==> config.mk <==
export PLATFORM = asap7
export DESIGN_NAME = pe_tile_ctrl_flat
export DESIGN_NICKNAME = d
export VERILOG_FILES = /design/src/rtl/pe_tile_ctrl_pkg.sv /design/src/rtl/pe_tile_ctrl_if.sv /design/src/rtl/pe_rd_stream.sv /design/src/rtl/pe_tile_ctrl.sv /design/src/flat_wrapper.sv
export SDC_FILE = /design/constraint.sdc
export NUM_CORES = 1
export LEC_CHECK = 0
export ABC_AREA = 1
export BUFFER_PORTS_ARGS = -buffer_cell BUFx2_ASAP7_75t_R
export CAP_MARGIN = 20
export CELL_PAD_IN_SITES_DETAIL_PLACEMENT = 1
export CELL_PAD_IN_SITES_GLOBAL_PLACEMENT = 1
export CORE_MARGIN = 1
export CORE_UTILIZATION = 28
export CORNER = BC
export DETAILED_ROUTE_END_ITERATION = 10
export PLACE_DENSITY = 0.57
export SLEW_MARGIN = 15
export SYNTH_ARGS = -nofsm -noshare
export SYNTH_HDL_FRONTEND = slang
export SYNTH_HIERARCHICAL = 1
export SYNTH_MINIMUM_KEEP_SIZE = 0
export SYNTH_SLANG_ARGS = --single-unit
==> constraint.sdc <==
# times in ps, capacitances in fF
create_clock -name clk -period 660 [get_ports clk]
set_input_delay 33 -clock clk [delete_from_list [all_inputs] [get_ports clk]]
set_output_delay 33 -clock clk [all_outputs]
set_load 1 [all_outputs]
==> src/rtl/pe_tile_ctrl_pkg.sv <==
// rtl/pe_tile_ctrl_pkg.sv - shared constants, phase enum and count derivation for the PE tile sequencer
package pe_tile_ctrl_pkg;

  localparam int GLB_ADDR_W  = 16;
  localparam int DATA_BITS   = 32;
  localparam int CONFIG_SIZE = 13;

  localparam int CFG_DW_BIT   = 12;
  localparam int CFG_RS_LSB   = 10;
  localparam int CFG_MODE_BIT = 9;
  localparam int CFG_P_LSB    = 7;
  localparam int CFG_F_LSB    = 2;
  localparam int CFG_Q_LSB    = 0;

  typedef enum logic [2:0] {
    ST_IDLE,
    ST_CFG,
    ST_FILT,
    ST_IFM,
    ST_IPS,
    ST_OPS,
    ST_DONE
  } phase_e;

  typedef struct packed {
    logic [4:0] nf;
    logic [2:0] np;
    logic [2:0] rs;
  } tile_counts_t;

  // cfg fields hold value-1; p*rs tops out at 16 so nf fits in 5 bits
  function automatic tile_counts_t derive_counts(input logic dw, input logic [1:0] rs_f,
                                                 input logic [1:0] p_f, input logic [1:0] q_f);
    tile_counts_t t;
    logic [2:0]   p;
    logic [2:0]   q;
    p    = {1'b0, p_f} + 3'd1;
    q    = {1'b0, q_f} + 3'd1;
    t.rs = {1'b0, rs_f} + 3'd1;
    t.nf = {2'b0, p} * {2'b0, t.rs};
    t.np = dw ? q : p;
    return t;
  endfunction

endpackage

==> src/rtl/pe_tile_ctrl_if.sv <==
// rtl/pe_tile_ctrl_if.sv - GLB port and PE stream bundle between the tile sequencer and its environment
interface pe_tile_ctrl_if
  import pe_tile_ctrl_pkg::*;
#(
  parameter int ADDR_W = GLB_ADDR_W,
  parameter int DW     = DATA_BITS,
  parameter int CW     = CONFIG_SIZE
);
  logic              glb_en;
  logic              glb_we;
  logic [ADDR_W-1:0] glb_addr;
  logic [DW-1:0]     glb_wdata;
  logic [DW-1:0]     glb_rdata;

  logic              PE_en;
  logic [CW-1:0]     i_config;
  logic [DW-1:0]     filter;
  logic [DW-1:0]     ifmap;
  logic [DW-1:0]     ipsum;
  logic              filter_valid;
  logic              ifmap_valid;
  logic              ipsum_valid;
  logic              filter_ready;
  logic              ifmap_ready;
  logic              ipsum_ready;
  logic [DW-1:0]     opsum;
  logic              opsum_valid;
  logic              opsum_ready;

  modport master (
    output glb_en, glb_we, glb_addr, glb_wdata, PE_en, i_config,
           filter, ifmap, ipsum, filter_valid, ifmap_valid, ipsum_valid, opsum_ready,
    input  glb_rdata, filter_ready, ifmap_ready, ipsum_ready, opsum, opsum_valid
  );

  modport slave (
    input  glb_en, glb_we, glb_addr, glb_wdata, PE_en, i_config,
           filter, ifmap, ipsum, filter_valid, ifmap_valid, ipsum_valid, opsum_ready,
    output glb_rdata, filter_ready, ifmap_ready, ipsum_ready, opsum, opsum_valid
  );

endinterface

==> src/rtl/pe_rd_stream.sv <==
// rtl/pe_rd_stream.sv - one-outstanding GLB read feeding a single-word holding register with valid/ready
module pe_rd_stream
  import pe_tile_ctrl_pkg::*;
(
  input  logic                 clk,
  input  logic                 rst_n,
  input  logic                 rd_avail_i,
  input  logic                 ready_i,
  input  logic [DATA_BITS-1:0] rdata_i,
  output logic                 rd_req_o,
  output logic [DATA_BITS-1:0] data_o,
  output logic                 valid_o,
  output logic                 xfer_o
);
  logic                 pend_q;
  logic                 full_q;
  logic [DATA_BITS-1:0] data_q;

  assign rd_req_o = rd_avail_i && !pend_q && !full_q;
  assign xfer_o   = full_q && ready_i;
  assign valid_o  = full_q;
  assign data_o   = data_q;

  // pend and full are mutually exclusive, so a new read waits until the word has left
  always_ff @(posedge clk or negedge rst_n) begin
    if (!rst_n) begin
      pend_q <= 1'b0;
      full_q <= 1'b0;
      data_q <= '0;
    end else begin
      pend_q <= rd_req_o;
      if (pend_q) begin
        data_q <= rdata_i;
        full_q <= 1'b1;
      end else if (xfer_o) begin
        full_q <= 1'b0;
      end
    end
  end

endmodule

==> src/rtl/pe_tile_ctrl.sv <==
// rtl/pe_tile_ctrl.sv - sequences one PE through a tile: config, filter/ifmap/ipsum streaming, opsum write-back
module pe_tile_ctrl
  import pe_tile_ctrl_pkg::*;
#(
  parameter int ADDR_W = GLB_ADDR_W
) (
  input  logic                   clk,
  input  logic                   rst_n,
  input  logic                   start,
  input  logic [CONFIG_SIZE-1:0] cfg,
  input  logic [ADDR_W-1:0]      filter_base,
  input  logic [ADDR_W-1:0]      ifmap_base,
  input  logic [ADDR_W-1:0]      ipsum_base,
  input  logic [ADDR_W-1:0]      opsum_base,
  output logic                   busy,
  output logic                   done,
  pe_tile_ctrl_if.master         bus
);
  phase_e                 state_q;
  logic [CONFIG_SIZE-1:0] cfg_q;
  logic [ADDR_W-1:0]      fbase_q, ibase_q, pbase_q, obase_q;
  logic [5:0]             col_q;
  logic [5:0]             ifp_q;
  logic [4:0]             iss_q;
  logic [4:0]             xfr_q;
  logic                   busy_q, done_q, pe_en_q;

  tile_counts_t           cnt;
  logic [4:0]             phase_n;
  logic [8:0]             row_off;
  logic                   rd_phase, rd_avail, rd_req, rd_xfer, hold_valid, cur_ready;
  logic                   ops_fire, phase_last, last_col;
  logic [DATA_BITS-1:0]   hold_data;
  logic [ADDR_W-1:0]      rd_addr_d, wr_addr_d;
  phase_e                 rd_next_d;

  assign cnt = derive_counts(cfg_q[CFG_DW_BIT], cfg_q[CFG_RS_LSB +: 2],
                             cfg_q[CFG_P_LSB +: 2], cfg_q[CFG_Q_LSB +: 2]);

  always_comb begin
    phase_n = 5'd0;
    case (state_q)
      ST_FILT:         phase_n = cnt.nf;
      ST_IFM:          phase_n = (col_q == 6'd0) ? {2'b0, cnt.rs} : 5'd1;
      ST_IPS, ST_OPS:  phase_n = {2'b0, cnt.np};
      default:         phase_n = 5'd0;
    endcase
  end

  assign rd_phase   = (state_q == ST_FILT) || (state_q == ST_IFM) || (state_q == ST_IPS);
  assign rd_avail   = rd_phase && (iss_q < phase_n);
  assign row_off    = {3'b0, col_q} * {6'b0, cnt.np};
  assign phase_last = (xfr_q == phase_n - 5'd1);
  assign last_col   = (col_q == {1'b0, cfg_q[CFG_F_LSB +: 5]});
  assign ops_fire   = (state_q == ST_OPS) && bus.opsum_valid;

  always_comb begin
    cur_ready = 1'b0;
    rd_addr_d = '0;
    rd_next_d = ST_OPS;
    case (state_q)
      ST_FILT: begin
        cur_ready = bus.filter_ready;
        rd_addr_d = fbase_q + ADDR_W'(iss_q);
        rd_next_d = ST_IFM;
      end
      ST_IFM: begin
        cur_ready = bus.ifmap_ready;
        rd_addr_d = ibase_q + ADDR_W'(ifp_q);
        rd_next_d = ST_IPS;
      end
      ST_IPS: begin
        cur_ready = bus.ipsum_ready;
        rd_addr_d = pbase_q + ADDR_W'(row_off) + ADDR_W'(iss_q);
        rd_next_d = ST_OPS;
      end
      default: ;
    endcase
  end

  assign wr_addr_d = obase_q + ADDR_W'(row_off) + ADDR_W'(xfr_q);

  pe_rd_stream u_rd_stream (
    .clk        (clk),
    .rst_n      (rst_n),
    .rd_avail_i (rd_avail),
    .ready_i    (cur_ready),
    .rdata_i    (bus.glb_rdata),
    .rd_req_o   (rd_req),
    .data_o     (hold_data),
    .valid_o    (hold_valid),
    .xfer_o     (rd_xfer)
  );

  assign bus.glb_en       = rd_req || ops_fire;
  assign bus.glb_we       = ops_fire;
  assign bus.glb_addr     = ops_fire ? wr_addr_d : (rd_req ? rd_addr_d : '0);
  assign bus.glb_wdata    = ops_fire ? bus.opsum : '0;
  assign bus.PE_en        = pe_en_q;
  assign bus.i_config     = cfg_q;
  assign bus.filter       = (state_q == ST_FILT) ? hold_data : '0;
  assign bus.ifmap        = (state_q == ST_IFM)  ? hold_data : '0;
  assign bus.ipsum        = (state_q == ST_IPS)  ? hold_data : '0;
  assign bus.filter_valid = (state_q == ST_FILT) && hold_valid;
  assign bus.ifmap_valid  = (state_q == ST_IFM)  && hold_valid;
  assign bus.ipsum_valid  = (state_q == ST_IPS)  && hold_valid;
  assign bus.opsum_ready  = (state_q == ST_OPS);
  assign busy             = busy_q;
  assign done             = done_q;

  always_ff @(posedge clk or negedge rst_n) begin
    if (!rst_n) begin
      state_q <= ST_IDLE;
      cfg_q   <= '0;
      fbase_q <= '0;
      ibase_q <= '0;
      pbase_q <= '0;
      obase_q <= '0;
      col_q   <= '0;
      ifp_q   <= '0;
      iss_q   <= '0;
      xfr_q   <= '0;
      busy_q  <= 1'b0;
      done_q  <= 1'b0;
      pe_en_q <= 1'b0;
    end else begin
      pe_en_q <= 1'b0;
      done_q  <= 1'b0;
      case (state_q)
        ST_IDLE: begin
          if (start) begin
            cfg_q   <= cfg;
            fbase_q <= filter_base;
            ibase_q <= ifmap_base;
            pbase_q <= ipsum_base;
            obase_q <= opsum_base;
            col_q   <= '0;
            ifp_q   <= '0;
            iss_q   <= '0;
            xfr_q   <= '0;
            busy_q  <= 1'b1;
            pe_en_q <= 1'b1;
            state_q <= ST_CFG;
          end
        end
        ST_CFG: state_q <= ST_FILT;
        ST_FILT, ST_IFM, ST_IPS: begin
          if (rd_req) begin
            iss_q <= iss_q + 5'd1;
            if (state_q == ST_IFM) ifp_q <= ifp_q + 6'd1;
          end
          // issue and transfer never coincide, so clearing iss_q here cannot lose a read
          if (rd_xfer) begin
            if (phase_last) begin
              iss_q   <= '0;
              xfr_q   <= '0;
              state_q <= rd_next_d;
            end else begin
              xfr_q <= xfr_q + 5'd1;
            end
          end
        end
        ST_OPS: begin
          if (ops_fire) begin
            if (phase_last) begin
              xfr_q <= '0;
              if (last_col) begin
                busy_q  <= 1'b0;
                done_q  <= 1'b1;
                state_q <= ST_DONE;
              end else begin
                col_q   <= col_q + 6'd1;
                state_q <= ST_IFM;
              end
            end else begin
              xfr_q <= xfr_q + 5'd1;
            end
          end
        end
        ST_DONE: state_q <= ST_IDLE;
        default: state_q <= ST_IDLE;
      endcase
    end
  end

endmodule

==> src/flat_wrapper.sv <==
// flat-port wrapper written by rule: the top's interface ports become plain ports
module pe_tile_ctrl_flat import pe_tile_ctrl_pkg::*;
#(
  parameter int ADDR_W = GLB_ADDR_W
)
  (clk, rst_n, start, cfg, filter_base, ifmap_base, ipsum_base, opsum_base, busy, done, bus_glb_en, bus_glb_we, bus_glb_addr, bus_glb_wdata, bus_PE_en, bus_i_config, bus_filter, bus_ifmap, bus_ipsum, bus_filter_valid, bus_ifmap_valid, bus_ipsum_valid, bus_opsum_ready, bus_glb_rdata, bus_filter_ready, bus_ifmap_ready, bus_ipsum_ready, bus_opsum, bus_opsum_valid);
  pe_tile_ctrl_if #(.ADDR_W(ADDR_W)) bus_i ();
  input  logic clk;
  input  logic rst_n;
  input  logic start;
  input  logic [CONFIG_SIZE-1:0] cfg;
  input  logic [ADDR_W-1:0] filter_base;
  input  logic [ADDR_W-1:0] ifmap_base;
  input  logic [ADDR_W-1:0] ipsum_base;
  input  logic [ADDR_W-1:0] opsum_base;
  output logic busy;
  output logic done;
  output wire logic [$bits(bus_i.glb_en)-1:0] bus_glb_en;
  output wire logic [$bits(bus_i.glb_we)-1:0] bus_glb_we;
  output wire logic [$bits(bus_i.glb_addr)-1:0] bus_glb_addr;
  output wire logic [$bits(bus_i.glb_wdata)-1:0] bus_glb_wdata;
  output wire logic [$bits(bus_i.PE_en)-1:0] bus_PE_en;
  output wire logic [$bits(bus_i.i_config)-1:0] bus_i_config;
  output wire logic [$bits(bus_i.filter)-1:0] bus_filter;
  output wire logic [$bits(bus_i.ifmap)-1:0] bus_ifmap;
  output wire logic [$bits(bus_i.ipsum)-1:0] bus_ipsum;
  output wire logic [$bits(bus_i.filter_valid)-1:0] bus_filter_valid;
  output wire logic [$bits(bus_i.ifmap_valid)-1:0] bus_ifmap_valid;
  output wire logic [$bits(bus_i.ipsum_valid)-1:0] bus_ipsum_valid;
  output wire logic [$bits(bus_i.opsum_ready)-1:0] bus_opsum_ready;
  input wire logic [$bits(bus_i.glb_rdata)-1:0] bus_glb_rdata;
  input wire logic [$bits(bus_i.filter_ready)-1:0] bus_filter_ready;
  input wire logic [$bits(bus_i.ifmap_ready)-1:0] bus_ifmap_ready;
  input wire logic [$bits(bus_i.ipsum_ready)-1:0] bus_ipsum_ready;
  input wire logic [$bits(bus_i.opsum)-1:0] bus_opsum;
  input wire logic [$bits(bus_i.opsum_valid)-1:0] bus_opsum_valid;
  assign bus_glb_en = bus_i.glb_en;
  assign bus_glb_we = bus_i.glb_we;
  assign bus_glb_addr = bus_i.glb_addr;
  assign bus_glb_wdata = bus_i.glb_wdata;
  assign bus_PE_en = bus_i.PE_en;
  assign bus_i_config = bus_i.i_config;
  assign bus_filter = bus_i.filter;
  assign bus_ifmap = bus_i.ifmap;
  assign bus_ipsum = bus_i.ipsum;
  assign bus_filter_valid = bus_i.filter_valid;
  assign bus_ifmap_valid = bus_i.ifmap_valid;
  assign bus_ipsum_valid = bus_i.ipsum_valid;
  assign bus_opsum_ready = bus_i.opsum_ready;
  assign bus_i.glb_rdata = bus_glb_rdata;
  assign bus_i.filter_ready = bus_filter_ready;
  assign bus_i.ifmap_ready = bus_ifmap_ready;
  assign bus_i.ipsum_ready = bus_ipsum_ready;
  assign bus_i.opsum = bus_opsum;
  assign bus_i.opsum_valid = bus_opsum_valid;
  pe_tile_ctrl #(.ADDR_W(ADDR_W)) u_core (.clk(clk), .rst_n(rst_n), .start(start), .cfg(cfg), .filter_base(filter_base), .ifmap_base(ifmap_base), .ipsum_base(ipsum_base), .opsum_base(opsum_base), .busy(busy), .done(done), .bus(bus_i));
endmodule
==> asap7_excerpts/config.mk <==
# Excerpt of asap7/config.mk
# A value set with ?= is a default, which the design's own settings replace.
export DONT_USE_CELLS          = *x1p*_ASAP7* *xp*_ASAP7*
export DONT_USE_CELLS          += SDF* ICG*
export IO_PLACER_H             ?= M4
export IO_PLACER_V             ?= M5
export PLACE_DENSITY ?= 0.60
export MIN_ROUTING_LAYER       ?= M2
export MIN_CLK_ROUTING_LAYER   ?= M4
export MAX_ROUTING_LAYER       ?= M7
==> asap7_excerpts/tech.lef <==
# Excerpt of asap7/lef/asap7_tech_1x_201209.lef
LAYER M2
  TYPE ROUTING ;
  DIRECTION HORIZONTAL ;
  WIDTH 0.018 ;
  PITCH 0.045 0.036 ;
END M2
LAYER M3
  TYPE ROUTING ;
  DIRECTION VERTICAL ;
  PITCH 0.036 ;
  WIDTH 0.018 ;
END M3
LAYER M4
  TYPE ROUTING ;
  DIRECTION HORIZONTAL ;
  PITCH 0.048 ;
  WIDTH 0.024 ;
END M4
LAYER M5
  TYPE ROUTING ;
  DIRECTION VERTICAL ;
  PITCH 0.048 ;
  WIDTH 0.024 ;
END M5
LAYER M6
  TYPE ROUTING ;
  DIRECTION HORIZONTAL ;
  PITCH 0.064 ;
  WIDTH 0.032 ;
END M6
LAYER M7
  TYPE ROUTING ;
  DIRECTION VERTICAL ;
  PITCH 0.064 ;
  WIDTH 0.032 ;
  TYPE ROUTING ;
  DIRECTION VERTICAL ;
END M7
# Excerpt of asap7/lef/asap7sc7p5t_28_R_1x_220121a.lef
SITE asap7sc7p5t
  CLASS CORE ;
  SIZE 0.054 BY 0.270 ;
END asap7sc7p5t
==> asap7_excerpts/setRC.tcl <==
# Excerpt of asap7/setRC.tcl
# Resistance in kohm and capacitance in fF, per um of wire. Final timing uses extracted values instead.
set_layer_rc -layer M2 -resistance 4.62311E-02 -capacitance 1.84542E-01
set_layer_rc -layer M3 -resistance 3.63251E-02 -capacitance 1.53955E-01
set_layer_rc -layer M4 -resistance 2.03083E-02 -capacitance 1.89434E-01
set_layer_rc -layer M5 -resistance 1.93005E-02 -capacitance 1.71593E-01
set_layer_rc -layer M6 -resistance 1.18619E-02 -capacitance 1.76146E-01
set_layer_rc -layer M7 -resistance 1.25311E-02 -capacitance 1.47030E-01
set_wire_rc -signal -resistance 3.23151E-02 -capacitance 1.73323E-01
set_wire_rc -clock -resistance 5.13971E-02 -capacitance 1.44549E-01
==> asap7_excerpts/cells.lib <==
/* Excerpt of the cell library that the flow read, with its values unchanged. It holds, for a
   selection of cell families, the type with the most instances after synthesis of run 1. Some cells
   of the worst setup path after layout of run 1 are included. Some of that path's arcs have their
   delay table, with only the index points near the path's slews and loads. Of an arc's conditions,
   only those that set its delay on the path are kept. Further tables are examples, with their first
   few index points only. Units and nominal conditions, the same in each file, are given once.
   Everything else is left out. */
/* asap7/lib/NLDM/asap7sc7p5t_AO_RVT_FF_nldm_211120.lib.gz */
library (asap7sc7p5t_AO_RVT_FF_nldm_211120) {
  delay_model : table_lookup;
  capacitive_load_unit (1,ff);
  leakage_power_unit : "1pW";
  time_unit : "1ps";
  voltage_unit : "1V";
  nom_temperature : 0;
  nom_voltage : 0.77;
  operating_conditions (PVT_0P77V_0C) {
    process : 1;
    temperature : 0;
    voltage : 0.77;
  }
  lu_table_template (delay_template_7x7_x1) {
    variable_1 : input_net_transition;
    variable_2 : total_output_net_capacitance;
  }
  cell (AOI21x1_ASAP7_75t_R) {
    area : 0.11664;
    pin (Y) {
      direction : output;
      function : "(!A1 * !B) + (!A2 * !B)";
      timing () {
        related_pin : "A2";
        timing_sense : negative_unate;
        timing_type : combinational;
        cell_rise (delay_template_7x7_x1) {
          index_1 ("10, 20");
          index_2 ("2.88, 5.76");
          values ( \
            "14.3608, 21.6687", \
            "16.7629, 24.143" \
          );
        }
      }
    }
    pin (A1) {
      direction : input;
      capacitance : 1.23979;
    }
    pin (A2) {
      direction : input;
      capacitance : 1.08977;
    }
    pin (B) {
      direction : input;
      capacitance : 1.24162;
    }
  }
}
/* asap7/lib/NLDM/asap7sc7p5t_INVBUF_RVT_FF_nldm_220122.lib.gz */
library (asap7sc7p5t_INVBUF_RVT_FF_nldm_211120) {
  lu_table_template (delay_template_7x7_x1) {
    variable_1 : input_net_transition;
    variable_2 : total_output_net_capacitance;
  }
  cell (INVx1_ASAP7_75t_R) {
    area : 0.04374;
    leakage_power () {
      value : 32.6162;
    }
    pin (Y) {
      direction : output;
      function : "!A";
    }
    pin (A) {
      direction : input;
      capacitance : 0.683716;
    }
  }
  cell (INVx2_ASAP7_75t_R) {
    area : 0.05832;
    pin (Y) {
      direction : output;
      function : "!A";
      timing () {
        related_pin : "A";
        timing_sense : negative_unate;
        timing_type : combinational;
        cell_fall (delay_template_7x7_x1) {
          index_1 ("10, 20");
          index_2 ("1.44, 2.88");
          values ( \
            "5.5889, 7.70026", \
            "7.02784, 9.84565" \
          );
        }
      }
    }
    pin (A) {
      direction : input;
      capacitance : 1.32045;
    }
  }
}
/* asap7/lib/NLDM/asap7sc7p5t_SIMPLE_RVT_FF_nldm_211120.lib.gz */
library (asap7sc7p5t_SIMPLE_RVT_FF_nldm_250407) {
  lu_table_template (delay_template_7x7) {
    variable_1 : input_net_transition;
    variable_2 : total_output_net_capacitance;
  }
  cell (AND3x1_ASAP7_75t_R) {
    area : 0.08748;
    cell_leakage_power : 64.4823;
    leakage_power () {
      value : 64.4823;
    }
    pin (Y) {
      direction : output;
      function : "(A * B * C)";
    }
    pin (A) {
      direction : input;
      capacitance : 0.653322;
    }
    pin (B) {
      direction : input;
      capacitance : 0.612447;
    }
    pin (C) {
      direction : input;
      capacitance : 0.645417;
    }
  }
  cell (FAx1_ASAP7_75t_R) {
    area : 0.20412;
    pin (CON) {
      direction : output;
      function : "(!A * !B) + (!A * !CI) + (!B * !CI)";
      timing () {
        related_pin : "B";
        timing_sense : negative_unate;
        timing_type : combinational;
        when : "(A * !CI)";
        cell_fall (delay_template_7x7) {
          index_1 ("5, 10, 20");
          index_2 ("0.72, 1.44, 2.88");
          values ( \
            "12.1861, 15.2073, 21.0889", \
            "13.5649, 16.6264, 22.5406", \
            "16.4631, 19.5495, 25.5166" \
          );
        }
      }
    }
    pin (SN) {
      direction : output;
      function : "(A * B * !CI) + (A * !B * CI) + (!A * B * CI) + (!A * !B * !CI)";
    }
    pin (A) {
      direction : input;
      capacitance : 2.04328;
    }
    pin (B) {
      direction : input;
      capacitance : 2.24198;
    }
    pin (CI) {
      direction : input;
      capacitance : 1.65129;
    }
  }
  cell (XOR2x2_ASAP7_75t_R) {
    area : 0.16038;
    pin (Y) {
      direction : output;
      function : "(A * !B) + (!A * B)";
      timing () {
        related_pin : "B";
        timing_sense : non_unate;
        timing_type : combinational;
        cell_rise (delay_template_7x7) {
          index_1 ("10, 20, 40, 80");
          index_2 ("1.44, 2.88");
          values ( \
            "25.3921, 28.0178", \
            "28.3523, 30.9757", \
            "32.7811, 35.3928", \
            "39.2371, 41.8523" \
          );
        }
      }
    }
    pin (A) {
      direction : input;
      capacitance : 0.995826;
    }
    pin (B) {
      direction : input;
      capacitance : 1.08174;
    }
  }
}
/* asap7/lib/NLDM/asap7sc7p5t_SEQ_RVT_FF_nldm_220123.lib */
library (asap7sc7p5t_SEQ_RVT_FF_nldm_220123) {
  power_lut_template (passive_power_template_7x1) {
    variable_1 : input_transition_time;
  }
  cell (DFFASRHQNx1_ASAP7_75t_R) {
    area : 0.37908;
    leakage_power () {
      value : 190.671;
    }
    pin (QN) {
      direction : output;
      function : "IQN";
    }
    pin (CLK) {
      direction : input;
      capacitance : 0.503152;
      internal_power () {
        when : "(!D * !RESETN * !SETN * !QN)";
        rise_power (passive_power_template_7x1) {
          index_1 ("5, 10");
          values ( \
            "0.3345, 0.32966" \
          );
        }
      }
    }
    pin (D) {
      direction : input;
      capacitance : 0.623429;
    }
    pin (RESETN) {
      direction : input;
      capacitance : 0.802909;
    }
    pin (SETN) {
      direction : input;
      capacitance : 1.16446;
    }
    ff (IQN,IQNN) {
      clear : "!SETN";
      clocked_on : "CLK";
      next_state : "!D";
      preset : "!RESETN";
    }
  }
}
# Yosys cells after proc, flatten, opt, wreduce, memory -nomap -nowiden
# Cells that the tools add are included.
[totals] ff_bits=139 inputBits=148 wordCells=126
[op_classes] addsub=14 mul=2 n_lt_le_gt_ge=1 n_eq_ne=16 muxes=49 n_reduce_logical=28
[ops] cell="$mux W32" n=4
[ops] cell="$add A16 B5 Y16" n=3
[ops] cell="$pmux W16 S3" n=1
[ops] cell="$mux W6" n=6
[ops] cell="$mux W5" n=7
[ops] cell="$add A16 B9 Y16" n=2
[ops] cell="$mux W16" n=2
[ops] cell="$pmux W5 S3" n=2
[ops] cell="$mux W3" n=8
[ops] cell="$pmux W6 S2" n=2
[ops] cell="$add A16 B6 Y16" n=1
[ops] cell="$reduce_and A5 Y1" n=3
[ops] cell="$ne A2 B1 Y1 const B" n=7
[ops] cell="$add A6 B1 Y6 const B" n=2
[ops] cell="$mux W1" n=12
[ops] cell="$pmux W3 S4" n=1
[ops] cell="$add A5 B1 Y5 const B" n=2
[ops] cell="$pmux W5 S2" n=1
[ops] cell="$add A2 B1 Y3 const B" n=3
[ops] cell="$mul A6 B3 Y9" n=1
[ops] cell="$logic_and A1 B1 Y1" n=8
[ops] cell="$reduce_and A4 Y1" n=2
[ops] cell="$eq A3 B2 Y1 const B" n=2
[ops] cell="$eq A3 B3 Y1 const B" n=2
[ops] cell="other kinds (19)" n=26

# Depth between registers and ports, before layout
# Gate-level depths: netlist of run 1.
[logic_depth] ltp_word=11 depth_mapped=23

# Cells and area by module
# Netlist of run 1, hierarchy kept.
[modules_own_cells] mod="pe_tile_ctrl" instances=1 cells_each=1183 area_each_um2=142.213 seq_area_each_um2=39.803
[modules_own_cells] mod="pe_rd_stream" instances=1 cells_each=174 area_each_um2=27.338 seq_area_each_um2=12.889

# Least setup slack after synthesis of run 1
# OpenSTA, ideal clock, no wires.
[synth_path] kind="reg-to-output" startpoint="register u_core.cfg_q[12] (netlist: u_core/bus.i_config[12])" endpoint="output port bus_glb_addr[10]" arrival_ps=470.3 path_slack_ps=156.7 stages_incl_launch_ff=24 path_cell_list="DFFASRHQNx1 BUFx12f INVx11 NAND2x2 NAND2x2 AND2x2 INVx2 AOI21x1 NOR2x2 FAx1 INVx1 XOR2x2 FAx1 INVx1 FAx1 NAND2x1 OAI21x1 AOI21x1 NAND2x2 AOI21x1 NAND2x2 AND2x2 OAI21x1 OAI21x1"
[synth_between] elab_chain_len=8 word_cells_on_any_way=14
[synth_lines] item="start, declared" line_no="pe_tile_ctrl.sv:20" source="logic [CONFIG_SIZE-1:0] cfg_q;"
[synth_lines] item="start signal, assigned" line_no="pe_tile_ctrl.sv:132" source="cfg_q <= cfg;"
[synth_lines] item="$mux W3 *" line_no="pe_tile_ctrl_pkg.sv:41" source="t.np = dw ? q : p;"
[synth_lines] item="branches (longest 6 deep; another with $add A16 B9 Y16)"
[synth_lines] item="$mux W16 *" line_no="pe_tile_ctrl.sv:97" source="assign bus.glb_addr = ops_fire ? wr_addr_d : (rd_req ? rd_addr_d : '0);"
[synth_lines] item="end, declared" line_no="flat_wrapper.sv:20" source="output wire logic [$bits(bus_i.glb_addr)-1:0] bus_glb_addr;"
# Every way passes the cells marked *.

# Final worst setup path of run 1
[layout_path] startpoint="register u_core.cfg_q[12] (netlist: u_core/bus.i_config[12])" endpoint="output port bus_glb_addr[11]"
# The elaborated chain is that of the path after synthesis.

# The excerpt's cells in the synthesized netlist of run 1
[synth_cell_usage] cell_type="AND3x1" n=235 total_area_um2=20.558
[synth_cell_usage] cell_type="INVx1" n=188 total_area_um2=8.223
[synth_cell_usage] cell_type="DFFASRHQNx1" n=139 total_area_um2=52.692
[synth_cell_usage] cell_type="AOI21x1" n=61 total_area_um2=7.115
[synth_cell_usage] cell_type="XOR2x2" n=42 total_area_um2=6.736
[synth_cell_usage] cell_type="FAx1" n=20 total_area_um2=4.082
[synth_cell_usage] cell_type="INVx2" n=6 total_area_um2=0.350
[synth_cell_usage] cell_type="other types (38)" n=666 total_area_um2=69.794
[synth_cell_usage] cell_type="all cells" n=1357 total_area_um2=169.551

# Slew, load and delay along the final worst setup path of run 1
# With extracted wires. A load is pins plus wire; the timer also models wire resistance, so a delay can differ from the table's value at that load.
[layout_launch] kind="reg-to-output" launch_clk_at_ps=62.7
[layout_arcs] cell_type="DFFASRHQNx1" arc="CLK to QN" edges="rise to fall" wire_delay_in_ps=0.0 in_slew_ps=10.5 load_cap_fF=10.88 cell_delay_ps=71.6
[layout_arcs] cell_type="INVx11" arc="A to Y" edges="fall to rise" wire_delay_in_ps=0.3 in_slew_ps=67.6 load_cap_fF=9.05 cell_delay_ps=14.9
[layout_arcs] cell_type="NAND2x2" arc="B to Y" edges="rise to fall" wire_delay_in_ps=0.9 in_slew_ps=19.6 load_cap_fF=2.28 cell_delay_ps=9.0
[layout_arcs] cell_type="NAND2x2" arc="B to Y" edges="fall to rise" wire_delay_in_ps=0.2 in_slew_ps=13.9 load_cap_fF=8.92 cell_delay_ps=18.7
[layout_arcs] cell_type="AND2x2" arc="A to Y" edges="rise to rise" wire_delay_in_ps=1.8 in_slew_ps=36.1 load_cap_fF=4.25 cell_delay_ps=23.9
[layout_arcs] cell_type="INVx2" arc="A to Y" edges="rise to fall" wire_delay_in_ps=0.3 in_slew_ps=17.8 load_cap_fF=2.69 cell_delay_ps=8.9
[layout_arcs] cell_type="AOI21x1" arc="B to Y" edges="fall to rise" wire_delay_in_ps=0.2 in_slew_ps=11.1 load_cap_fF=7.63 cell_delay_ps=26.9
[layout_arcs] cell_type="NOR2x2" arc="A to Y" edges="rise to fall" wire_delay_in_ps=0.7 in_slew_ps=51.4 load_cap_fF=3.61 cell_delay_ps=19.5
[layout_arcs] cell_type="FAx1" arc="B to CON" edges="fall to rise" wire_delay_in_ps=0.3 in_slew_ps=22.2 load_cap_fF=3.39 cell_delay_ps=34.0
[layout_arcs] cell_type="FAx1" arc="CON to SN" edges="rise to fall" wire_delay_in_ps=0.0 in_slew_ps=54.8 load_cap_fF=1.89 cell_delay_ps=21.7
[layout_arcs] cell_type="INVx1" arc="A to Y" edges="fall to rise" wire_delay_in_ps=0.1 in_slew_ps=41.9 load_cap_fF=3.45 cell_delay_ps=23.5
[layout_arcs] cell_type="XOR2x2" arc="B to Y" edges="rise to rise" wire_delay_in_ps=0.2 in_slew_ps=30.4 load_cap_fF=2.43 cell_delay_ps=32.4
[layout_arcs] cell_type="FAx1" arc="B to CON" edges="rise to fall" wire_delay_in_ps=0.2 in_slew_ps=12.3 load_cap_fF=0.75 cell_delay_ps=14.4
[layout_arcs] cell_type="INVx1" arc="A to Y" edges="fall to rise" wire_delay_in_ps=0.0 in_slew_ps=25.6 load_cap_fF=1.76 cell_delay_ps=13.7
[layout_arcs] cell_type="FAx1" arc="CI to CON" edges="rise to fall" wire_delay_in_ps=0.1 in_slew_ps=17.1 load_cap_fF=4.80 cell_delay_ps=31.0
[layout_arcs] cell_type="NAND2x1" arc="A to Y" edges="fall to rise" wire_delay_in_ps=1.0 in_slew_ps=60.3 load_cap_fF=1.43 cell_delay_ps=23.1
[layout_arcs] cell_type="OAI21x1" arc="B to Y" edges="rise to fall" wire_delay_in_ps=0.1 in_slew_ps=24.6 load_cap_fF=1.22 cell_delay_ps=11.7
[layout_arcs] cell_type="AOI21x1" arc="A2 to Y" edges="fall to rise" wire_delay_in_ps=0.1 in_slew_ps=13.8 load_cap_fF=3.57 cell_delay_ps=16.8
[layout_arcs] cell_type="NAND2x2" arc="B to Y" edges="rise to fall" wire_delay_in_ps=0.6 in_slew_ps=27.3 load_cap_fF=4.15 cell_delay_ps=12.6
[layout_arcs] cell_type="AOI21x1" arc="A1 to Y" edges="fall to rise" wire_delay_in_ps=0.5 in_slew_ps=17.7 load_cap_fF=7.15 cell_delay_ps=25.9
[layout_arcs] cell_type="BUFx3" arc="A to Y" edges="rise to rise" wire_delay_in_ps=1.5 in_slew_ps=50.6 load_cap_fF=1.19 cell_delay_ps=20.3
[layout_arcs] cell_type="AOI21x1" arc="A2 to Y" edges="rise to fall" wire_delay_in_ps=0.1 in_slew_ps=7.3 load_cap_fF=1.29 cell_delay_ps=7.6
[layout_arcs] cell_type="OAI21x1" arc="A1 to Y" edges="fall to rise" wire_delay_in_ps=0.1 in_slew_ps=17.9 load_cap_fF=1.56 cell_delay_ps=13.7
[layout_arcs] cell_type="OAI21x1" arc="B to Y" edges="rise to fall" wire_delay_in_ps=0.1 in_slew_ps=19.7 load_cap_fF=1.04 cell_delay_ps=10.5
[layout_arcs] cell_type="BUFx2" arc="A to Y" edges="fall to fall" wire_delay_in_ps=0.1 in_slew_ps=21.1 load_cap_fF=1.22 cell_delay_ps=18.1
[layout_path_end] arrival_ps=596.7 required_time_ps=627.0 path_slack_ps=30.3

==> results of run 1 <==
## cells in the mapped netlist, types with 2 or more instances
master,number
AND3x1,235
INVx1,188
DFFASRHQNx1,139
AO21x1,118
NOR2x1,92
NAND2x1,69
BUFx2,66
OAI21x1,62
AOI21x1,61
NOR2x2,50
AND2x2,46
XOR2x2,42
FAx1,20
NAND3x1,18
AO32x1,17
OA21x2,16
AND2x4,13
MAJx2,11
NAND2x2,11
NOR3x1,9
XNOR2x2,9
AND4x1,6
BUFx12f,6
INVx2,6
OR2x2,6
BUFx3,5
OAI22x1,5
AO22x1,4
OR4x1,4
AO221x1,3
AOI22x1,3
INVx3,2
OA211x2,2
TIEHIx1,2
## worst register-to-register path, stage by stage (launching register included)
cell and delay, ps:
DFFASRHQNx1 58, INVx1 31, AND3x1 24, BUFx3 25, INVx1 34, AOI21x1 19, NOR2x1 12, INVx1 16
NAND2x1 10, MAJx2 21, MAJx2 18, MAJx2 18, MAJx2 20, NOR2x1 9, AND3x4 29, INVx1 51
NOR2x1 19, NAND2x1 13, OR2x2 22, OR2x2 21, NOR2x1 11, XOR2x2 26, AND2x2 14
## worst paths after layout
check | endpoint | cells after the start | from | slack (ps)
setup / recovery | bus_glb_addr[11] | 23 | u_core/bus.i_config[12]$_DFFE_PN0P_ | 30
hold / removal | u_core/obase_q[13]$_DFFE_PN0P_ | 4 | opsum_base[13] | 4
setup reg to reg | u_core/iss_q[4]$_DFFE_PN0P_ | 22 | u_core/state_q[1]$_DFFE_PN0P_ | 124
hold reg to reg | u_core/u_rd_stream/valid_o$_DFFE_PN0P_ | 1 | u_core/u_rd_stream/valid_o$_DFFE_PN0P_ | 43
max in group asynchronous | u_core/u_rd_stream/data_o[3]$_DFFE_PN0P_ | 4 | rst_n | 597
min in group asynchronous | u_core/u_rd_stream/data_o[17]$_DFFE_PN0P_ | 4 | rst_n | 10
## cell type report
cell class              count  area (um^2)
clock buffers              19         5.72
clock inverters            13         1.69
fillers                  3767          379
inverters                 198         9.01
multi-input cells         941          101
flip-flops and latches    139         52.7
well taps                 180         5.25
tie cells                 139         6.08
repair buffers            492         36.5
## cells by family (layout without fill, tap and decap cells)
kind of cell             count (synthesis)  in the layout  share of synthesized area
AND/OR/NAND/NOR                        564            564                      0.330
AO/OA/AOI/OAI                          294            295                      0.184
buffers and inverters                  276            722                     0.0940
flip-flops                             139            139                      0.311
XOR/XNOR                                51             51                     0.0482
adder cells (fa/ha/maj)                 31             31                     0.0326
other                                    2            139                   0.000516
## state kept, by name, summed over array words and instances, names as in the netlist, 6 cells and up
register and cells:
u_core/fbase_q 16, u_core/u_rd_stream/data_o 32, u_core/col_q 6, u_core/pbase_q 16, u_core/ifp_q 6, u_core/obase_q 16
u_core/bus.i_config 13, u_core/ibase_q 16
## power groups by stage
stage               logic, mW  registers, mW  clock network [mW]
detailed placement       1.50          0.649                   0
global route             1.60          0.652               0.456
global placement         1.49          0.646                   0
finish                   1.53          0.640               0.436
CTS                      1.53          0.644               0.443
floorplan                1.29          0.598                   0
## through the flow
stage	setup slack, ps	utilization	total power [mW]	hold slack, ps
2_1_floorplan	157	-	1.89	16.1
3_3_place_gp	85.6	0.332	2.14	41.7
3_5_place_dp	80.1	0.332	2.15	42.5
4_1_cts	10.1	0.364	2.61	0.0889
5_1_grt	2.65	0.365	2.71	0.0247
6_report	30.3	0.365	2.60	4.00
## timing repair
action,CTS,global route
setup buffers,0,7
hold buffers,157,1
resized for setup,0,0
setup endpoints to repair,0,6
hold endpoints to repair,139,1
## layer usage
layer / part of all wire / vias to the layer above / GRT usage
M1: - / 5423 / -
M2: 0.41 / 8005 / 0.203
M3: 0.49 / 659 / 0.185
M4: 0.084 / 125 / 0.0336
M5: 0.024 / 0 / 0.0188
M6: 0 / 0 / 0
M7: 0 / - / 0
==> results.ini, run 1 <==
[clock_tree]
clockBufferDepth = 2
clk_latency_ps = 63
cts.htree.levels = 4
cts-root-buf = BUFx8
cts_tree = built
cts-buffers-inserted = 17
cts.reportedPaths.clkPinSlew_ps = 11
clock_sinks = 139

[sta]
tightest_slew_ps = 218
slew_headroom = 0.320
setup-tns-final_ps = 0
rsz0062_at_grt = false
fmaxAchievable_mhz = 1590
clock_skew_ps = 5.79
finalMaxSlewViolations = 0
min_period_over_period = 0.954
setup_viol = 0
period_needed_ps = 630
hold_violations = 0

[critical_path]
critPathRequiredTime_ps = 627
crit_chain = INVx11, NAND2x2, NAND2x2, AND2x2, INVx2, AOI21x1, NOR2x2, FAx1, INVx1, XOR2x2, FAx1, INVx1, FAx1, NAND2x1, OAI21x1, AOI21x1, NAND2x2, AOI21x1, BUFx3, AOI21x1, OAI21x1, OAI21x1, BUFx2
critPathCaptureType = output port
slowest_stage = DFFASRHQNx1
crit_buf_inv = 6
critPathMaxStageDelay_ps = 72
cp-start-kind = register
crit_arrival_ps = 597
critPathTopFamily = compound AO/OA/AOI/OAI gates
worst_path_most_repeated_cell = AOI21x1
crit_type = reg2out
crit_fanout = 9

[final_layout]
layout-drive-gt1-share = 0.384
diodes = 0
design_area_um2 = 218
final_cells = 2121
nets = 2096
area_delta_synth_final_pct = 28.5
layout_commonest_cell = BUFx2
final_cell_mix = 470 x BUFx2, 234 x AND3x1, 187 x INVx1, 139 x DFFASRHQNx1, 139 x TIEHIx1

[detailed_routing]
wl_m4_um = 447
drc = 0
vias = 14200
route.antenna.remaining_nets = 0
viasPerCell = 6.70
drt_iter0_markers = 300
wirelength_um = 5310
wl_m3_um = 2580
wl_per_cell_um = 2.50
wl_m2_um = 2150
first_pass_iters = 4

[outcome]
outcome = completed

[power]
ir_drop_mv = 3.00
intPower_mw = 1.45
p_comb_frac = 0.587
netSwitchingPower_mw = 1.15
power_density_mw_per_mm2 = 11900
p_leak_nw = 126
share_seq_of_total_power = 0.246
pwr-share-clk = 0.167
switching_share = 0.443

[global_routing]
grt-ovfl-total = 0
grt.total_usage = 0.0906
grt_pass1_vias = 13800
grt_start_max_net_pins = 73
grt_pass1_wl_um = 7940

[synth]
synth-async-reset-ratio = 1.00
yosysTopAreaCellShare = 0.311
ys_ff_latch = 139
ys_warn_count = 34
synthCells = 1357
syn_area_um2 = 170
synth.distinct_cells = 45
yosysSeqAreaShare = 0.311
synth_area_leader_cell = DFFASRHQNx1
avgSynthCellArea_um2 = 0.125
yosys-top-cells-area = DFFASRHQNx1 31%, AND3x1 12%, AO21x1 6.1%
synthFlopType = DFFASRHQNx1

[place]
place.port_buffers = 313
placed_area_um2 = 198
dp_cells = 1923
place.gp.congestion = 0.568
hpwl_um = 4100

[die]
placementRows = 90
core-area_um2 = 597
fp.dieW_um = 26.6
die_area_um2 = 708
start_util = 0.284
die_h_um = 26.6
io_pins = 314

[job]
maxCapViolCount = 0

[worst_hold_path]
hold_path_class = in2reg

Note: power is estimated with default switching activity, not from simulation.
==> inputs of run 2 (changes only) <==
--- a/config.mk
+++ b/config.mk
@@ -11,10 +11,10 @@
 export CELL_PAD_IN_SITES_DETAIL_PLACEMENT = 1
 export CELL_PAD_IN_SITES_GLOBAL_PLACEMENT = 1
 export CORE_MARGIN = 1
-export CORE_UTILIZATION = 28
+export CORE_UTILIZATION = 32
 export CORNER = BC
 export DETAILED_ROUTE_END_ITERATION = 10
-export PLACE_DENSITY = 0.57
+export PLACE_DENSITY = 0.63
 export SLEW_MARGIN = 15
 export SYNTH_ARGS = -nofsm -noshare
 export SYNTH_HDL_FRONTEND = slang
==> results.ini, run 2 (synthesis gave the netlist of run 1 again) <==
[outcome]
outcome = completed

[power]
p_comb_frac = 0.587
pwr-share-clk = 0.167
intPower_mw = 1.45
report.power.total_mw = 2.60
netSwitchingPower_mw = 1.15
power_density_mw_per_mm2 = 11900
share_seq_of_total_power = 0.246
p_leak_nw = 127
switching_share = 0.443
ir_drop_mv = 3.46

[die]
core-area_um2 = 521
die_h_um = 25.0
start_util = 0.326
placementRows = 84
fp.dieW_um = 25.0
io_pins = 314
die_area_um2 = 626

[sta]
hold_violations = 0
fin_ws_ps = 28.9
slew_headroom = 0.392
tightest_slew_ps = 195
fmaxAchievable_mhz = 1580
finalMaxSlewViolations = 0
clock_skew_ps = 10.2
period_needed_ps = 631
min_period_over_period = 0.956
setup_viol = 0
setup-tns-final_ps = 0
hold_ws_ps = 4.14

[detailed_routing]
wl_per_cell_um = 2.47
drt_iter0_markers = 271
vias = 14600
wirelength_um = 5270
viasPerCell = 6.83
top_layer = M5
wl_m4_um = 496
drc = 0
wl_m2_um = 2070
route.antenna.remaining_nets = 0
first_pass_iters = 4
wl_m3_um = 2580

[global_routing]
grt.total_usage = 0.102
grt_pass1_wl_um = 7890
grt_start_max_net_pins = 86
grt-ovfl-total = 0
grt_pass1_vias = 13800

[critical_path]
crit_chain = NAND2x1, NAND2x2, AND2x2, INVx2, AOI21x1, NOR2x2, FAx1, INVx1, XOR2x2, FAx1, INVx1, FAx1, NAND2x1, OAI21x1, AOI21x1, NAND2x2, AOI21x1, NAND2x2, AND2x2, OAI21x1, OAI21x1, BUFx2
crit_arrival_ps = 598
crit_fanout = 10
cp-start-kind = register
critPathRequiredTime_ps = 627
slowest_stage = DFFASRHQNx1
critPathCaptureType = output port
crit_type = reg2out
critPathMaxStageDelay_ps = 69

[final_layout]
largest_reg_flops = 32
final_cell_mix = 502 x BUFx2, 235 x AND3x1, 187 x INVx1, 139 x DFFASRHQNx1, 139 x TIEHIx1
area_delta_synth_final_pct = 29.2
nets = 2121
design_area_um2 = 219
final_cells = 2134
layout-drive-gt1-share = 0.392
nFillCells = 3494
fin_util = 0.421
layout_commonest_cell = BUFx2
diodes = 0

[job]
maxCapViolCount = 0

[place]
place.gp.congestion = 0.590
post-place-ws_ps = 81.3
hpwl_um = 3980
place.port_buffers = 313
dp_cells = 1910
placed_area_um2 = 198

[clock_tree]
cts.repair.resized = 0
clk_latency_ps = 66
cts.reportedPaths.clkPinSlew_ps = 11
cts.htree.levels = 4
cts-buffers-inserted = 17
cts-root-buf = BUFx8
clockBufferDepth = 2
clock_sinks = 139
cts_tree = built

[worst_hold_path]
hold_path_class = in2reg

-- run 2: changes by cell type in the layout (fill, tap and decap cells not counted), moves of 3 or more --
cell | previous run | this run
BUFx2 | 470 | 502
BUFx3 | 20 | 14
INVx3 | 3 | 6
INVx4 | 6 | 2
-- run 2: path summary, 6_finish.rpt --
path                                                                to  slack [ps]  depth (start not counted)                              startpoint
max in group asynchronous                u_core/ibase_q[4]$_DFFE_PN0P_         538                          3                                   rst_n
worst max register to register             u_core/iss_q[4]$_DFFE_PN0P_         125                         20           u_core/state_q[1]$_DFFE_PN0P_
worst min-delay path                    u_core/pbase_q[13]$_DFFE_PN0P_           4                          4                          ipsum_base[13]
worst min register to register  u_core/u_rd_stream/valid_o$_DFFE_PN0P_          43                          1  u_core/u_rd_stream/valid_o$_DFFE_PN0P_
worst max-delay path                                  bus_glb_addr[10]          29                         22      u_core/bus.i_config[7]$_DFFE_PN0P_
min in group asynchronous                  u_core/col_q[4]$_DFFE_PN0P_           6                          2                                   rst_n
-- run 2: routing by layer --
layer  global-route usage  vias up
M1                      -     5471
M2                  0.231     8221
M3                  0.209      766
M4                 0.0364      124
M5                 0.0197        0
M6                      0        0
M7                      0        -
-- run 2: worst max-delay path: cells and delay by family (launching register included) --
kind                     cells  cell delay, ps
XOR/XNOR                     1              33
AND/OR/NAND/NOR              8             149
AO/OA/AOI/OAI                6             110
flip-flops                   1              69
adder cells (fa/ha/maj)      3             100
buffers and inverters        4              65
-- run 2: timing repair --
action / in CTS / in global routing
hold buffers: 187 / 3
setup buffers: 0 / 2
endpoints found under the setup margin: 0 / 6
hold endpoints to repair: 154 / 1
-- run 2: power by group through the flow --
stage	logic [mW]	registers [mW]	clock network (mW)
finish	1.53	0.640	0.435
global route	1.60	0.651	0.455
CTS	1.52	0.646	0.442
detailed placement	1.49	0.652	0
global placement	1.48	0.650	0
floorplan	1.29	0.598	0
-- run 2: final cells by class --
cell class / count / area (um^2) / area share
multi-input cells: 940 / 101 / 0.461
flip-flops and latches: 139 / 52.7 / 0.240
repair buffers: 518 / 38.1 / 0.174
inverters: 198 / 9.01 / 0.0411
tie cells: 139 / 6.08 / 0.0278
clock buffers: 19 / 5.72 / 0.0261
well taps: 168 / 4.90 / 0.0224
clock inverters: 13 / 1.69 / 0.00772
==> inputs of run 3 (changes only) <==
--- a/config.mk
+++ b/config.mk
@@ -14,7 +14,7 @@
 export CORE_UTILIZATION = 32
 export CORNER = BC
 export DETAILED_ROUTE_END_ITERATION = 10
-export PLACE_DENSITY = 0.63
+export PLACE_DENSITY = 0.72
 export SLEW_MARGIN = 15
 export SYNTH_ARGS = -nofsm -noshare
 export SYNTH_HDL_FRONTEND = slang
==> results.ini, run 3 (synthesis gave the netlist of run 1 again) <==
[sta]
min_period_over_period = 0.954
finalMaxSlewViolations = 0
setup_viol = 0
hold_violations = 0
rsz0062_at_grt = false
setup-tns-final_ps = 0
hold_ws_ps = 1.57
fmaxAchievable_mhz = 1590
period_needed_ps = 630
clock_skew_ps = 13.6
tightest_slew_ps = 235
slew_headroom = 0.266
fin_ws_ps = 30.1

[job]
maxCapViolCount = 0

[global_routing]
grt_pass1_vias = 13800
grt-ovfl-total = 0
grt_start_max_net_pins = 72
grt.total_usage = 0.0997
grt_pass1_wl_um = 7750

[power]
ir_drop_mv = 4.66
power_density_mw_per_mm2 = 11900
p_leak_nw = 127

[worst_hold_path]
hp-start = ifmap_base[10]
hold_path_class = in2reg

[clock_tree]
clock_sinks = 139
clockBufferDepth = 2
cts_tree = built
cts.repair.resized = 0
cts-buffers-inserted = 17
cts-root-buf = BUFx8
clk_latency_ps = 68
cts.reportedPaths.clkPinSlew_ps = 10
cts.htree.levels = 4

[detailed_routing]
wl_m4_um = 543
wirelength_um = 5180
drc = 0
route.antenna.remaining_nets = 0
vias = 14600
wl_m2_um = 2040
viasPerCell = 6.84
wl_per_cell_um = 2.43
drt_iter0_markers = 313
wl_m3_um = 2500
first_pass_iters = 4

[die]
start_util = 0.326
io_pins = 314
fp.dieW_um = 25.0
die_area_um2 = 626
die_h_um = 25.0
placementRows = 84
core-area_um2 = 521

[final_layout]
final_cell_mix = 497 x BUFx2, 235 x AND3x1, 187 x INVx1, 139 x DFFASRHQNx1, 139 x TIEHIx1
layout-drive-gt1-share = 0.392
largest_reg_flops = 32
nets = 2122
layout_commonest_cell = BUFx2
area_delta_synth_final_pct = 29.1
diodes = 0

[critical_path]
slowest_stage = FAx1
timing.rr.start = u_core/state_q[1]$_DFFE_PN0P_
critical_path.startpoint = u_core/bus.i_config[12]$_DFFE_PN0P_
crit_fanout = 9
crit_arrival_ps = 597
critPathRequiredTime_ps = 627
critPathMaxStageDelay_ps = 56
critPathCaptureType = output port
worst_path_most_repeated_cell = AOI21x1
crit_chain = BUFx6f, INVx11, NAND2x2, NAND2x2, AND2x2, INVx2, AOI21x1, NOR2x2, FAx1, INVx1, XOR2x2, FAx1, INVx1, FAx1, NAND2x1, OAI21x1, AOI21x1, NAND2x2, AOI21x1, BUFx3, AOI21x1, OAI21x1, OAI21x1, BUFx2
cp-start-kind = register
crit_type = reg2out

[outcome]
outcome = completed

[place]
hpwl_um = 3920
post-place-ws_ps = 77.5
place.port_buffers = 313
place.gp.congestion = 0.594

[run 3: worst max-delay path, delay by kind of cell (launching register included)]
kind / cells / cell delay, ps
adder cells (fa/ha/maj): 3 / 101
XOR/XNOR: 1 / 33
buffers and inverters: 7 / 117
flip-flops: 1 / 47
AND/OR/NAND/NOR: 6 / 103
AO/OA/AOI/OAI: 7 / 121
[run 3: where the power goes]
group,switching (mW),total (mW),internal [mW]
Clock,0.157,0.427,0.270
Combinational,0.840,1.53,0.693
Sequential,0.135,0.634,0.499
[run 3: cell type report]
class                           instances  area [um^2]
Fill cell                            3527          302
Clock buffer                           21         6.02
Multi-Input combinational cell        940          101
Timing Repair Buffer                  519         38.5
Clock inverter                         10        0.787
Tap cell                              168         4.90
Inverter                              198         9.01
Sequential cell                       139         52.7
Tie cell                              139         6.08
[run 3: repair_timing]
action	4_1_cts	5_1_grt
endpoints found under the setup margin	0	7
setup buffers	0	9
hold endpoints to repair	142	27
hold buffers	157	27
[run 3: final timing paths]
check / endpoint / slack [ps] / cells past startpoint
min in group asynchronous: u_core/u_rd_stream/data_o[14]$_DFFE_PN0P_ / 8 / 4
min: u_core/ibase_q[10]$_DFFE_PN0P_ / 2 / 4
max reg2reg: u_core/iss_q[4]$_DFFE_PN0P_ / 136 / 20
max in group asynchronous: u_core/pbase_q[0]$_DFFE_PN0P_ / 574 / 5
min reg2reg: u_core/u_rd_stream/valid_o$_DFFE_PN0P_ / 43 / 1
max: bus_glb_addr[11] / 30 / 24
[run 3: metrics by stage]
stage	total power, mW	cell area [um^2]	std cells	utilization
after floorplan	1.89	176	1494	-
after global placement	2.12	198	1909	0.379
after detailed placement	2.14	198	1910	0.380
after CTS	2.59	216	2098	0.415
after global routing	2.70	219	2134	0.421
final	2.59	219	2134	0.421
[run 3: metal layers]
| metal | track usage | share of wire | vias up |
|---|---|---|---|
| M7 | 0 | 0 | - |
| M6 | 0 | 0 | 0 |
| M5 | 0.0214 | 0.019 | 0 |
| M4 | 0.0358 | 0.10 | 98 |
| M3 | 0.200 | 0.48 | 879 |
| M2 | 0.229 | 0.39 | 8139 |
| M1 | - | - | 5472 |
